`src/rtl/mandel_pkg.sv`:
```
`default_nettype none
// +----------------------------------------------------------------------+
// | mandel_pkg : shared constants and state encoding for the view mappers |
// | rev 1.0                                                               |
// +----------------------------------------------------------------------+
package mandel_pkg;

  localparam int FP_W_DEF = 32;
  localparam int FRAC_DEF = 24;
  localparam int SCREEN_W = 1024;
  localparam int SCREEN_H = 600;
  localparam int QB_DEF   = 12;
  localparam int X_W      = 11;
  localparam int Y_W      = 10;

  typedef enum logic [2:0] {
    ST_IDLE   = 3'd0,
    ST_DIV_RE = 3'd1,
    ST_DIV_IM = 3'd2,
    ST_FIN    = 3'd3,
    ST_DONE   = 3'd4
  } loc_state_e;

endpackage
`default_nettype wire

```
`src/rtl/serial_udiv.sv`:
```
`default_nettype none
// +----------------------------------------------------------------------+
// | serial_udiv : unsigned restoring divider, one quotient bit per cycle  |
// | rev 1.0                                                               |
// +----------------------------------------------------------------------+
module serial_udiv #(
  parameter int N_W = 33,
  parameter int D_W = 32,
  parameter int QB  = 12
) (
  input  logic           clk,
  input  logic           rst_n,
  input  logic           start,
  input  logic [N_W-1:0] dividend,
  input  logic [D_W-1:0] divisor,
  output logic           busy,
  output logic           done,
  output logic [QB-1:0]  quotient,
  output logic [N_W-1:0] remainder,
  output logic           ovf
);

  localparam int SW = D_W + QB;

  logic [N_W-1:0] r_rem;
  logic [SW-1:0]  r_dsh;
  logic [QB-1:0]  r_q;
  logic [3:0]     r_cnt;
  logic           r_busy;
  logic           r_done;
  logic           r_ovf;

  logic [N_W-1:0] w_rem_src;
  logic [SW-1:0]  w_dsh_src;
  logic [N_W-1:0] w_rem_nxt;
  logic           w_ge;
  logic           w_ovf;

  // The start edge already performs the first iteration, so QB edges total.
  always_comb begin
    w_rem_src = start ? dividend : r_rem;
    w_dsh_src = start ? (SW'(divisor) << (QB - 1)) : r_dsh;
    w_ge      = SW'(w_rem_src) >= w_dsh_src;
    w_rem_nxt = w_ge ? (w_rem_src - w_dsh_src[N_W-1:0]) : w_rem_src;
    w_ovf     = SW'(dividend) >= {divisor, {QB{1'b0}}};
  end

  always_ff @(posedge clk or negedge rst_n) begin
    if (!rst_n) begin
      r_rem  <= '0;
      r_dsh  <= '0;
      r_q    <= '0;
      r_cnt  <= '0;
      r_busy <= 1'b0;
      r_done <= 1'b0;
      r_ovf  <= 1'b0;
    end else if (start) begin
      r_rem  <= w_rem_nxt;
      r_dsh  <= w_dsh_src >> 1;
      r_q    <= {{(QB-1){1'b0}}, w_ge};
      r_cnt  <= 4'd1;
      r_busy <= 1'b1;
      r_done <= 1'b0;
      r_ovf  <= w_ovf;
    end else if (r_busy) begin
      r_rem <= w_rem_nxt;
      r_dsh <= w_dsh_src >> 1;
      r_q   <= {r_q[QB-2:0], w_ge};
      r_cnt <= r_cnt + 4'd1;
      if (r_cnt == 4'(QB - 1)) begin
        r_busy <= 1'b0;
        r_done <= 1'b1;
      end
    end
  end

  assign busy      = r_busy;
  assign done      = r_done;
  assign quotient  = r_q;
  assign remainder = r_rem;
  assign ovf       = r_ovf;

endmodule
`default_nettype wire

```
`src/rtl/pixel_locator.sv`:
```
`default_nettype none
// +----------------------------------------------------------------------+
// | pixel_locator : maps a fixed-point complex point back to a pixel      |
// | rev 1.0                                                               |
// +----------------------------------------------------------------------+
module pixel_locator
  import mandel_pkg::*;
#(
  parameter int FP_W = FP_W_DEF,
  parameter int FRAC = FRAC_DEF,
  parameter int W    = SCREEN_W,
  parameter int H    = SCREEN_H,
  parameter int QB   = QB_DEF
) (
  input  logic                   clk,
  input  logic                   rst_n,
  input  logic                   in_valid,
  output logic                   in_ready,
  input  logic signed [FP_W-1:0] c_re,
  input  logic signed [FP_W-1:0] c_im,
  input  logic signed [FP_W-1:0] center_re,
  input  logic signed [FP_W-1:0] center_im,
  input  logic signed [FP_W-1:0] scale,
  output logic                   out_valid,
  input  logic                   out_ready,
  output logic [X_W-1:0]         x,
  output logic [Y_W-1:0]         y,
  output logic                   in_range,
  output logic                   err_scale
);

  localparam int DW = FP_W + 1;
  localparam int PW = 14;

  if (FRAC >= FP_W || (1 << QB) <= ((W > H ? W : H) / 2) || QB > 15) begin : g_param_check
    $error("pixel_locator: inconsistent FRAC/QB parameters");
  end

  loc_state_e r_state, w_next;

  logic            r_neg_re;
  logic [DW-1:0]   r_dim;
  logic [FP_W-1:0] r_scale;
  logic            r_err;
  logic [QB-1:0]   r_q_re;
  logic            r_nz_re;
  logic            r_ovf_re;

  logic [DW-1:0]   w_dre, w_dim, w_div_a, w_div_rem;
  logic [FP_W-1:0] w_div_b;
  logic [QB-1:0]   w_div_q;
  logic            w_div_start, w_div_busy, w_div_done, w_div_ovf;
  logic [PW-1:0]   w_px, w_py;
  logic            w_x_clip, w_y_clip;
  logic [X_W-1:0]  w_x;
  logic [Y_W-1:0]  w_y;

  function automatic logic [DW-1:0] magnitude(input logic [DW-1:0] d);
    return d[DW-1] ? (~d + 1'b1) : d;
  endfunction

  // Floor toward -inf: a negative offset with a nonzero remainder steps one
  // more pixel down. Overflowed axes are pushed far enough to always clip.
  function automatic logic [PW-1:0] place(input logic neg, input logic ovf,
                                          input logic [QB-1:0] q, input logic nz,
                                          input int half);
    logic [PW-1:0] mag;
    mag = ovf ? PW'(1 << QB) : (PW'(q) + PW'(nz && neg));
    return PW'(half) + (neg ? (~mag + 1'b1) : mag);
  endfunction

  assign w_dre = {c_re[FP_W-1], c_re} - {center_re[FP_W-1], center_re};
  assign w_dim = {c_im[FP_W-1], c_im} - {center_im[FP_W-1], center_im};

  assign w_div_start = ((r_state == ST_IDLE) && in_valid) ||
                       ((r_state == ST_DIV_RE) && w_div_done);
  assign w_div_a     = (r_state == ST_IDLE) ? magnitude(w_dre) : magnitude(r_dim);
  assign w_div_b     = (r_state == ST_IDLE) ? scale : r_scale;

  serial_udiv #(
    .N_W (DW),
    .D_W (FP_W),
    .QB  (QB)
  ) u_div (
    .clk       (clk),
    .rst_n     (rst_n),
    .start     (w_div_start),
    .dividend  (w_div_a),
    .divisor   (w_div_b),
    .busy      (w_div_busy),
    .done      (w_div_done),
    .quotient  (w_div_q),
    .remainder (w_div_rem),
    .ovf       (w_div_ovf)
  );

  always_ff @(posedge clk or negedge rst_n) begin
    if (!rst_n) r_state <= ST_IDLE;
    else        r_state <= w_next;
  end

  always_comb begin
    w_next = r_state;
    case (r_state)
      ST_IDLE:   if (in_valid) w_next = ST_DIV_RE;
      ST_DIV_RE: if (w_div_done && !w_div_busy) w_next = ST_DIV_IM;
      ST_DIV_IM: if (w_div_done && !w_div_busy) w_next = ST_FIN;
      ST_FIN:    w_next = ST_DONE;
      ST_DONE:   if (out_ready) w_next = ST_IDLE;
      default:   w_next = ST_IDLE;
    endcase
  end

  // Imaginary-axis results are read live from the divider during FIN.
  always_comb begin
    w_px     = place(r_neg_re, r_ovf_re, r_q_re, r_nz_re, W / 2);
    w_py     = place(r_dim[DW-1], w_div_ovf, w_div_q, |w_div_rem, H / 2);
    w_x_clip = w_px[PW-1] || (w_px > PW'(W - 1));
    w_y_clip = w_py[PW-1] || (w_py > PW'(H - 1));
    w_x      = w_px[PW-1] ? '0 : (w_x_clip ? X_W'(W - 1) : w_px[X_W-1:0]);
    w_y      = w_py[PW-1] ? '0 : (w_y_clip ? Y_W'(H - 1) : w_py[Y_W-1:0]);
  end

  always_ff @(posedge clk or negedge rst_n) begin
    if (!rst_n) begin
      r_neg_re  <= 1'b0;
      r_dim     <= '0;
      r_scale   <= '0;
      r_err     <= 1'b0;
      r_q_re    <= '0;
      r_nz_re   <= 1'b0;
      r_ovf_re  <= 1'b0;
      x         <= '0;
      y         <= '0;
      in_range  <= 1'b0;
      err_scale <= 1'b0;
    end else begin
      case (r_state)
        ST_IDLE: if (in_valid) begin
          r_neg_re <= w_dre[DW-1];
          r_dim    <= w_dim;
          r_scale  <= scale;
          r_err    <= (scale <= 0);
        end
        ST_DIV_RE: if (w_div_done) begin
          r_q_re   <= w_div_q;
          r_nz_re  <= |w_div_rem;
          r_ovf_re <= w_div_ovf;
        end
        ST_FIN: begin
          x         <= r_err ? '0 : w_x;
          y         <= r_err ? '0 : w_y;
          in_range  <= !r_err && !r_ovf_re && !w_div_ovf && !w_x_clip && !w_y_clip;
          err_scale <= r_err;
        end
        default: ;
      endcase
    end
  end

  assign in_ready  = (r_state == ST_IDLE);
  assign out_valid = (r_state == ST_DONE);

endmodule
`default_nettype wire

```
`config.mk`:
```
export PLATFORM = ihp-sg13g2
export DESIGN_NAME = pixel_locator
export DESIGN_NICKNAME = d
export VERILOG_FILES = /design/src/rtl/mandel_pkg.sv /design/src/rtl/serial_udiv.sv /design/src/rtl/pixel_locator.sv
export SDC_FILE = /design/constraint.sdc
export NUM_CORES = 1
export LEC_CHECK = 0
export ABC_AREA = 1
export BUFFER_PORTS_ARGS = -buffer_cell sg13g2_buf_2
export CAP_MARGIN = 20
export CORE_ASPECT_RATIO = 1.5
export CORE_MARGIN = 20
export CORE_UTILIZATION = 55
export DETAILED_ROUTE_END_ITERATION = 7
export GPL_ROUTABILITY_DRIVEN = 0
export GPL_TIMING_DRIVEN = 1
export PLACE_DENSITY = 0.79
export SETUP_SLACK_MARGIN = 0.1
export SYNTH_ARGS = -nofsm -noshare
export SYNTH_HDL_FRONTEND = slang
export SYNTH_HIERARCHICAL = 1
export SYNTH_SLANG_ARGS = --single-unit
```
`constraint.sdc`:
```
create_clock -name clk -period 5.4 [get_ports clk]
set_input_delay 0.54 -clock clk [delete_from_list [all_inputs] [get_ports clk]]
set_output_delay 0.54 -clock clk [all_outputs]
set_load 0.02 [all_outputs]
```
* Yosys cells after proc, flatten, opt, wreduce, memory -nomap -nowiden *
Index checks and enable logic that the tools add are counted.

storage, ports and cells
  register bits after elaboration = 203
  input port bits = 164
  word-level logic and storage cells = 111

cells by class
  $add $sub $neg = 12
  $lt $le $gt $ge = 5
  equality and inequality tests = 9
  multiplexer cells = 36
  bitwise operators = 4
  reduce and logical (&&, ||, !) cells = 26

operators with widths
  operator                  number
  $mux W33                  7
  $mux W44                  3
  $ge A33 B44 Y1            2
  $add A33 B1 Y33 const B   2
  $not A33 Y33              2
  $sub A32 B32 Y33          2
  $mux W11                  3
  $reduce_or A33 Y1         1
  $sub A33 B33 Y33          1
  $le A32 B1 Y1 const B     1
  $mux W32                  1
  $mux W10                  3
  $add A14 B1 Y14 const B   2
  $gt A14 B10 Y1 const B    2
  $mux W14                  2
  $not A13 Y14              2
  $add A12 B1 Y13           2
  $mux W13                  2
  $mux W12                  2
  $pmux W3 S5               1
  $add A10 B14 Y14 const A  1
  $add A9 B14 Y14 const A   1
  $mux W3                   4
  $logic_and A1 B1 Y1       9
  other kinds (15)          34

* Longest topological paths before layout *
Gate-level depths: netlist of run 1.

  word-level depth = 13
  gate-level depth with buffers = 76

* By module *
Netlist of run 1, hierarchy kept.

modules (own cells, without submodules)
  module         times used  cells each  area each (um^2)  sequential area each (um^2)
  pixel_locator  1           1554        17573.9           5192.8
  serial_udiv    1           976         12059.6           4604.9

* Worst setup path before layout of run 1 *
OpenSTA, ideal clock, no wires.

  path kind = input-to-reg
  start = input port center_re[0]
  end = register u_div.r_rem[31], in the netlist u_div/remainder[31]
  arrival = 5.205 ns
  data required time = 5.281 ns
  path slack = 0.077 ns
  stages on the path = 75
  buffers on the path = 2
  cells stage by stage = inv_2 > nor2_2 > o21ai_1 > nand2_2 > nand2_2 > nand3_1 > nand2_2 > nand3_1 > nand2_2 > nand3_1 > nand2_2 > nand3_1 > nand2_2 > nand3_1 > nand2_1 > nand3_1 > nand2_1 > nand2_2 > [39 not listed] > nand3_1 > nand2_2 > nand2_2 > nand2_2 > nand2_2 > nand2_2 > nand2_2 > nand2_2 > nand2_2 > nand2_2 > nand2_2 > nand3_1 > nand2_1 > nor2_2 > buf_8 > nand3_1 > nand2_1 > nand2_2

between the ends
  cells in the longest elaborated chain, start to end = 10
  elaborated cells on any way between the ends = 11
  classes of those cells = 3 x add/sub; 1 x order compare; 6 x mux; 1 x bitwise

ends and longest elaborated chain
  what                                                       RTL line                              source
  start, declared                                            pixel_locator.sv:21                   input logic signed [FP_W-1:0] center_re,
  $sub A32 B32 Y33 *                                         pixel_locator.sv:72                   assign w_dre = {c_re[FP_W-1], c_re} - {center_re[FP_W-1], center_re};
  $not A33 Y33                                               pixel_locator.sv:59                   return d[DW-1] ? (~d + 1'b1) : d;
  $add A33 B1 Y33                                            pixel_locator.sv:59
  $mux W33 *                                                 pixel_locator.sv:59
  $mux W33 *                                                 pixel_locator.sv:77                   assign w_div_a = (r_state == ST_IDLE) ? magnitude(w_dre) : magnitude(r_dim);
  via w_div_a[4]                                             pixel_locator.sv:49                   logic [DW-1:0] w_dre, w_dim, w_div_a, w_div_rem;
  $mux W33 *                                                 serial_udiv.sv:41                     w_rem_src = start ? dividend : r_rem;
  $ge A33 B44 Y1 / $sub A33 B33 Y33 (equally long branches)  serial_udiv.sv:43, serial_udiv.sv:44
  $mux W33 *                                                 serial_udiv.sv:44                     w_rem_nxt = w_ge ? (w_rem_src - w_dsh_src[N_W-1:0]) : w_rem_src;
  $mux W33                                                   serial_udiv.sv:65                     end else if (r_busy) begin
  $mux W33 *                                                 serial_udiv.sv:57                     end else if (start) begin
  end signal, assigned                                       serial_udiv.sv:58                     r_rem <= w_rem_nxt;
  end signal, assigned                                       serial_udiv.sv:66                     r_rem <= w_rem_nxt;
  end, declared                                              serial_udiv.sv:25                     logic [N_W-1:0] r_rem;

Mark *: on every way through the listed nets, which the timed path passes. The rest lies on a longest branch. The select of a mux whose other input is x is not followed.
A chain may end at the register's enable or synchronous reset.

* Worst setup path in the final report of run 1 *
  start = input port center_re[0]
  end = register u_div.r_rem[4], in the netlist u_div/remainder[4]

Same word-level chain as after synthesis.

==> flow_summary.toml, run 1 <==
[global_route]
track_usage = 0.1346
grt_overflow = 0
grt_max_degree = 17
grt_pass1_vias = 18160
antenna_found_initial = 0
metal2_usage = 0.3513
grt_pass1_wl_microns = 118300
grt_use_metal3 = 0.1734
metal4_usage = 0.03361
grt.busiest_layer = "Metal2"

[die]
start_util = 0.5602
tap_cells = 0
core_sq_um = 52900
design.die.area_sq_um = 74430
die_h_microns = 324.3
io_pins = 189
rows = 74
die_x_microns = 229.5

[final_layout]
area_growth_pct = 28.05
final_cells = 3268
finish.utilization = 0.7173
final_area_sq_um = 37950
mostFrequentLayoutCells = "504 x buf_1, 443 x nand2_1, 374 x inv_1"
fillCellCount = 2382
drive_gt1_frac = 0.1493
final_common_cell = "buf_1"
final_nets = 3426
n_antenna_cell = 0

[timing]
fmax_mhz = 154.2
setup_tns_ns = -28.58
drv_fanout = 1
finalHoldViolCount = 0
slew-limit-headroom = 0.8361
worstMarginPinSlew_ns = 0.4110
slew_violations = 0
fin_crit_sh = 1.201
final.min_clock_period_ns = 6.487
setup_viol = 35
finalClockSkew_ns = 0.02189
grt_setup_unrepaired = "true"
setup_ws_ns = -1.087

[placement]
placed_area_sq_um = 32620
hpwl_microns = 55040
dpl.cell_count = 2895
port_buffers = 187
pre_cts_slack_ns = -0.4348

[hold_path]
hold_class = "register to register"

[clock_tree]
insertion_delay_ns = 0.30
numCtsBuffers = 49
max-clock-path-buffers = 3
htreeDepth = 5
cts_tree = "done"
root_buffer = "buf_16"
cts.sinks = 200
cts_hold_buf = 0
clk_pin_slew_ns = 0.02

[critical_path]
critPathMaxFanout = 4
crit_required_ns = 5.52
crit_path_start_kind = "input port"
crit_type = "input port to register"
end_kind = "register"
cpMostUsedCell = "nand2_2"
crit_path_top_delay_cell = "o21ai_1"
max_stage_delay_ns = 0.21
arrival_ns = 6.60

[pwr]
power_leakage_nw = 1231
powerDensity_nw_per_um2 = 292.3
peakVddDrop_v = 0.01102

[run]
drv_cap = 0

[yosys]
syn_area_sq_um = 29630
synth-seq-area-share = 0.3306
synth-seq-cells = 200
syn_inst = 2530
syn_area_per_cell_sq_um = 11.71
yosysUniqueCellTypes = 36
synth_warnings = 4
syn-num-nets = 2694

[detailed_routing]
drt-total-wl_microns = 81350
drt.antenna.violating_nets = 0
first_pass_iters = 5
metal2Wirelength_microns = 39450
vias_per_cell = 6.174
drc = 0
first_iter_violations = 2017
vias = 20180
avgRoutedWirePerCell_microns = 24.89
metal3_length_microns = 28680
wl_metal4_microns = 13130

[outcome]
violations = "fanout limit, setup timing"
status = "complete, but fails checks"
## synthesized netlist by cell type, drive strengths merged
library cell    n  share of area
nand3         125          0.038
nand4          10         0.0037
xnor2          80          0.039
tielo           1        0.00024
nor3           35          0.013
nor4           18         0.0066
nand2         549           0.14
buf            91          0.028
xor2           64          0.031
and2            5         0.0015
dfrbpq        200           0.33
nor2b          40          0.012
nand2b         96          0.030
or2             1        0.00031
nor2          284          0.072
a221oi          1        0.00049
inv           382          0.072
nand3b         27          0.012
a21o           10         0.0043
a21oi         199          0.061
a22oi          31          0.011
mux2            8         0.0049
and3            1        0.00043
o21ai         272          0.083
## worst max-delay path: cells and delay by family
family          cells  cell delay (ns)
simple gates       39             2.67
buf+inv            37             2.60
compound gates      6             0.75
## flip-flops by register name (all words and copies together), names as in the netlist, 3 cells and up
signal           flops
y                   10
u_div/quotient      12
r_state              3
r_scale             32
u_div/r_dsh         42
r_dim               33
r_q_re              12
x                   10
u_div/remainder     33
u_div/r_cnt          4
## what timing repair did
| item | in CTS | in global routing |
|---|---|---|
| resized for setup | 20 | 119 |
| pin swaps | 25 | 32 |
| setup buffers | 261 | 55 |
| endpoints found under the hold margin | 0 | 0 |
| setup endpoints to repair | 33 | 35 |
## final cells by class
class / count / area (sq um) / share of cell area
Tie cell: 1 / 7.258 / 0.0001913
Clock inverter: 8 / 43.55 / 0.001148
Clock buffer: 49 / 2223 / 0.05857
Sequential cell: 200 / 9798 / 0.2582
Timing Repair Buffer: 772 / 6675 / 0.1759
Multi-Input combinational cell: 1856 / 17040 / 0.4492
Inverter: 382 / 2157 / 0.05685
## worst paths after layout
check,startpoint,to,slack [ns],cells after the start
max in group asynchronous,rst_n,r_dim[16],3.77,5
setup / recovery,center_re[0],u_div/remainder[4],-1.09,82
setup reg to reg,r_dim[0],u_div/remainder[1],0.21,52
min in group asynchronous,rst_n,u_div/remainder[24],0.55,1
hold reg to reg,y[5],y[5],0.29,2
hold / removal,y[5],y[5],0.29,2
## kinds of logic (layout without fill, tap and decap cells)
kind of cell / Yosys count / after routing / share of synthesized area
simple gates: 1191 / 1191 / 0.3328
compound gates: 513 / 513 / 0.1607
buf+inv: 473 / 1211 / 0.1002
flops: 200 / 200 / 0.3306
xor+xnor: 144 / 144 / 0.07053
mux: 8 / 8 / 0.004898
other cells: 1 / 1 / 0.0002449
## per-layer routing
metal | up-vias | part of all wire
Metal3 | 1509 | 0.35
Metal2 | 8967 | 0.48
Metal5 | - | 0.0011
Metal4 | 40 | 0.16
Metal1 | 9661 | -
## per-stage QoR
| step | total power, mW | hold WS, ns |
|---|---|---|
| after floorplan | 6.319 | 0.2678 |
| after detailed placement | 7.663 | 0.2828 |
| after global placement | 7.470 | 0.2776 |
| final | 11.09 | 0.2867 |
| after global routing | 11.67 | 0.3033 |
| after CTS | 10.16 | 0.2903 |
## report_power, final
group	switching, mW	internal (mW)	total (mW)
logic	3.58	2.46	6.04
registers	0.293	2.88	3.17
clock network	0.556	1.32	1.88
Power figures use the tool's default switching activity.
==> inputs of run 2 (changes only) <==
--- a/config.mk
+++ b/config.mk
@@ -10,11 +10,12 @@
 export CAP_MARGIN = 20
 export CORE_ASPECT_RATIO = 1.5
 export CORE_MARGIN = 20
-export CORE_UTILIZATION = 55
+export CORE_UTILIZATION = 56
+export CTS_BUF_LIST = sg13g2_buf_8
 export DETAILED_ROUTE_END_ITERATION = 7
 export GPL_ROUTABILITY_DRIVEN = 0
 export GPL_TIMING_DRIVEN = 1
-export PLACE_DENSITY = 0.79
+export PLACE_DENSITY = 0.8
 export SETUP_SLACK_MARGIN = 0.1
 export SYNTH_ARGS = -nofsm -noshare
 export SYNTH_HDL_FRONTEND = slang
==> run 2 against run 1 <==
Against the previous run: the run still ends with fanout limit, setup timing unresolved; sequential share of layout area rose by 1.3 points; worst setup slack better by 0.24 ns; non-clock buffer count is 69 lower; critical endpoint unchanged; largest cell class unchanged.
==> flow_summary.toml, run 2 (same netlist as run 1, synthesis figures left out) <==
[outcome]
status = "complete, but fails checks"
violations = "fanout limit, setup timing"

[critical_path]
crit_type = "input port to register"
crit_required_ns = 5.54
crit_path_top_delay_cell = "nand3_1"
cpLargestDelayFamily = "simple AND/OR/NAND/NOR gates"
crit_buf_inv = 34
max_stage_delay_ns = 0.19
critPathMaxFanout = 5
arrival_ns = 6.39
crit_path_start_kind = "input port"
cpMostUsedCell = "nand2_2"
end_kind = "register"

[detailed_routing]
first_iter_violations = 1646
drc = 0
metal2Wirelength_microns = 37450
vias = 19790
avgRoutedWirePerCell_microns = 24.22
drt-total-wl_microns = 77470
metal3_length_microns = 27380
first_pass_iters = 6
wl_metal4_microns = 12410
vias_per_cell = 6.185
drt.antenna.violating_nets = 0

[final_layout]
n_antenna_cell = 0
final_nets = 3357
final_cells = 3199
top_register = "u_div/r_dsh"
fillCellCount = 2466
area_growth_pct = 22.10
final_common_cell = "buf_1"
drive_gt1_frac = 0.1410
mostFrequentLayoutCells = "469 x buf_1, 450 x nand2_1, 374 x inv_1"
largest_reg_flops = 42
final_area_sq_um = 36180

[placement]
dpl.cell_count = 2894
hpwl_microns = 54270
port_buffers = 187
placed_area_sq_um = 32610

[pwr]
power_frac_clock = 0.110
power_frac_comb = 0.574
sequentialPowerShare = 0.316
finalPower_mw = 10.04
powerDensity_nw_per_um2 = 277.4
power_leakage_nw = 1208
peakVddDrop_v = 0.01751
switchingPower_mw = 4.242
p_int_mw = 5.793
power.share.switching = 0.4226

[timing]
grt_setup_unrepaired = "true"
setup_tns_ns = -20.84
final.min_clock_period_ns = 6.244
worstMarginPinSlew_ns = 0.3907
setup_ws_ns = -0.8438
finalClockSkew_ns = 0.01925
finalHoldViolCount = 0
drv_fanout = 1
fmax_mhz = 160.2
fin_crit_sh = 1.156
slew-limit-headroom = 0.8442
setup_viol = 34
slew_violations = 0
holdWs_ns = 0.2865

[global_route]
grt_overflow = 0
grt_pass1_wl_microns = 112300
grt_max_degree = 17
grt_pass1_vias = 17790
track_usage = 0.1289
antenna_found_initial = 0

[die]
die_h_microns = 321.7
start_util = 0.5737
core_sq_um = 51660
rows = 73
io_pins = 189
die_x_microns = 227.8
tap_cells = 0
design.die.area_sq_um = 73300

[clock_tree]
numCtsBuffers = 49
insertion_delay_ns = 0.32
cts_tree = "done"
cts.sinks = 200
root_buffer = "buf_8"
max-clock-path-buffers = 3
htreeDepth = 5
clk_pin_slew_ns = 0.03
cts_hold_buf = 0

[hold_path]
hold_class = "register to register"

[run]
drv_cap = 0
==> run 2: cell types whose count changed in the layout (fill, tap and decap cells not counted), moves of 7 or more <==
cell     before  now
a21oi_2       7   14
nand2_2     106   99
buf_2       239  213
buf_1       504  469
buf_16       57    7
buf_8        20   63
a21oi_1     192  185
nand2_1     443  450
==> run 2: worst paths after layout <==
path	cells past startpoint	from	slack, ns	endpoint
max	79	center_re[0]	-0.84	u_div/remainder[4]
min	2	y[8]	0.29	y[8]
max reg2reg	46	r_state[2]	0.16	u_div/remainder[18]
min reg2reg	2	y[8]	0.29	y[8]
max in group asynchronous	6	rst_n	3.74	r_dim[26]
min in group asynchronous	2	rst_n	0.61	y[3]
==> run 2: layout make-up <==
| type | instances | area, sq um | area share |
|---|---|---|---|
| sequential | 200 | 9798 | 0.2708 |
| inverter | 382 | 2146 | 0.05932 |
| multi-input combinational | 1856 | 17050 | 0.4712 |
| clock buffer | 49 | 1156 | 0.03194 |
| tie | 1 | 7.258 | 0.0002006 |
| clock inverter | 8 | 43.55 | 0.001203 |
| timing repair buffer | 703 | 5984 | 0.1654 |
==> run 2: worst min-delay path: cells and delay by family (launching register included) <==
kind / cells / cell delay (ns)
compound gates: 1 / 0.04
flops: 1 / 0.17
simple gates: 1 / 0.04
==> run 2: through the flow <==
stage / utilization / setup slack (ns)
floorplan: - / 0.1096
global placement: 0.6313 / -0.1405
detailed placement: 0.6313 / -0.3688
CTS: 0.6812 / 0.08116
global route: 0.7005 / -1.246
finish: 0.7005 / -0.8438
==> run 2: timing repair <==
action,4_1_cts,5_1_grt
gates resized for setup,8,91
setup buffers,182,66
pin swaps,20,48
endpoints found under the setup margin,32,35
==> run 2: routing by layer <==
layer	track usage	vias to the layer above	share of wire
Metal5	0	-	0.0031
Metal1	-	9512	-
Metal4	0.03146	78	0.16
Metal2	0.3410	8692	0.48
Metal3	0.1657	1505	0.35
==> run 2: power by group through the flow <==
stage / clock [mW] / sequential, mW / combinational, mW
2_1_floorplan: 0 / 3.10 / 3.22
3_3_place_gp: 0 / 3.14 / 4.33
3_5_place_dp: 0 / 3.16 / 4.48
4_1_cts: 1.10 / 3.15 / 4.93
5_1_grt: 1.17 / 3.21 / 6.25
6_report: 1.10 / 3.17 / 5.76
==> inputs of run 3 (changes only) <==
--- a/config.mk
+++ b/config.mk
@@ -7,7 +7,6 @@
 export LEC_CHECK = 0
 export ABC_AREA = 1
 export BUFFER_PORTS_ARGS = -buffer_cell sg13g2_buf_2
-export CAP_MARGIN = 20
 export CORE_ASPECT_RATIO = 1.5
 export CORE_MARGIN = 20
 export CORE_UTILIZATION = 56
@@ -16,6 +15,7 @@
 export GPL_ROUTABILITY_DRIVEN = 0
 export GPL_TIMING_DRIVEN = 1
 export PLACE_DENSITY = 0.8
+export RECOVER_POWER = 25
 export SETUP_SLACK_MARGIN = 0.1
 export SYNTH_ARGS = -nofsm -noshare
 export SYNTH_HDL_FRONTEND = slang
==> run 3 against run 2 <==
Against the previous run: critical endpoint unchanged; register-to-register slack hardly changed; worst hold slack got worse by 0.0024 ns; sequential power hardly changed; the run still ends with fanout limit, setup timing unresolved; critical path type unchanged; largest cell class unchanged; non-clock buffer count stayed put; worst setup slack improved by 0.0094 ns.
==> flow_summary.toml, run 3 (same netlist as run 1, synthesis figures left out) <==
[final_layout]
final_cells = 3199
area_growth_pct = 21.97
final_nets = 3357
fillCellCount = 2486
largest_reg_flops = 42
final_common_cell = "buf_1"
multi_input_area_sq_um = 17050
final_area_sq_um = 36140
mostFrequentLayoutCells = "490 x buf_1, 450 x nand2_1, 374 x inv_1"
top_register = "u_div/r_dsh"
drive_gt1_frac = 0.1344
n_antenna_cell = 0
seq_area_sq_um = 9798

[global_route]
grt_pass1_vias = 17790
antenna_found_initial = 0
grt_max_degree = 17
grt_pass1_wl_microns = 112300
grt_overflow = 0
track_usage = 0.1289

[timing]
finalClockSkew_ns = 0.01939
slew_violations = 0
fin_crit_sh = 1.155
setup_ws_ns = -0.8344
worstMarginPinSlew_ns = 0.4049
setup_tns_ns = -20.47
slew-limit-headroom = 0.8385
finalHoldViolCount = 0
fmax_mhz = 160.4
grt_setup_unrepaired = "true"
final.min_clock_period_ns = 6.234
holdWs_ns = 0.2841
drv_fanout = 1
setup_viol = 34

[detailed_routing]
first_iter_violations = 1661
drt-total-wl_microns = 77450
drt.antenna.violating_nets = 0
vias = 19810
avgRoutedWirePerCell_microns = 24.21
vias_per_cell = 6.191
drc = 0
first_pass_iters = 5

[die]
die_h_microns = 321.7
io_pins = 189
rows = 73
design.die.area_sq_um = 73300
start_util = 0.5737
core_sq_um = 51660
die_x_microns = 227.8
tap_cells = 0

[clock_tree]
root_buffer = "buf_8"
max-clock-path-buffers = 3
numCtsBuffers = 49
cts_hold_buf = 0
htreeDepth = 5
clk_pin_slew_ns = 0.03
insertion_delay_ns = 0.32
cts.sinks = 200
cts_tree = "done"

[critical_path]
max_stage_delay_ns = 0.19
critPathMaxFanout = 5
crit_path_start_kind = "input port"
arrival_ns = 6.38
end_kind = "register"
crit_path_top_delay_cell = "nand3_1"
crit_required_ns = 5.55
cpMostUsedCell = "nand2_2"
crit_type = "input port to register"

[placement]
placed_area_sq_um = 32610
dpl.cell_count = 2894
port_buffers = 187
hpwl_microns = 54270
pre_cts_slack_ns = -0.3688

[pwr]
powerDensity_nw_per_um2 = 277.2
peakVddDrop_v = 0.01736
power_leakage_nw = 1206

[hold_path]
hold_class = "register to register"

[run]
drv_cap = 0

[outcome]
violations = "fanout limit, setup timing"
status = "complete, but fails checks"
-- run 3: cell types whose count changed in the layout (fill, tap and decap cells not counted) --
cell and change:
buf_1 +21, buf_2 -21
-- run 3: per-layer routing --
metal | track usage | vias to the layer above | wire, microns
Metal1 | - | 9512 | -
Metal5 | 0 | - | 152
Metal4 | 0.03146 | 66 | 12250
Metal2 | 0.3410 | 8749 | 37540
Metal3 | 0.1657 | 1479 | 27510
-- run 3: power breakdown --
part | internal (mW) | switching (mW)
sequential | 2.87 | 0.295
clock | 0.670 | 0.435
combinational | 2.24 | 3.51
total | 5.78 | 4.24
-- run 3: repair_timing --
item                                    in CTS  in global routing
pin swaps                                   20                 48
resized for setup                            8                 91
endpoints found under the setup margin      32                 35
setup buffers                              182                 66
-- run 3: area by class of cell --
type / instances / area share
clock buffers: 49 / 0.03198
clock inverters: 8 / 0.001205
inverters: 382 / 0.05938
multi-input cells: 1856 / 0.4717
flip-flops and latches: 200 / 0.2711
tie cells: 1 / 0.0002008
repair buffers: 703 / 0.1645
-- run 3: critical path: cells and delay by family --
family,cells,cell delay (ns)
AOI/OAI and AO/OA,6,0.72
buffers and inverters,34,2.51
and+or+nand+nor,39,2.61
-- run 3: through the flow --
step,utilization,power (mW)
finish,0.6997,10.02
global route,0.6997,10.61
CTS,0.6812,9.172
detailed placement,0.6313,7.641
global placement,0.6313,7.477
floorplan,-,6.319
-- run 3: path summary, 6_finish.rpt --
check                        startpoint                 end  slack, ns  cells past startpoint
setup / recovery           center_re[0]  u_div/remainder[4]      -0.83                     79
hold / removal                     y[8]                y[8]       0.28                      2
setup reg to reg             r_state[2]  u_div/remainder[4]       0.17                     46
hold reg to reg                    y[8]                y[8]       0.28                      2
max in group asynchronous         rst_n           r_dim[26]       3.72                      6
min in group asynchronous         rst_n                y[3]       0.62                      2
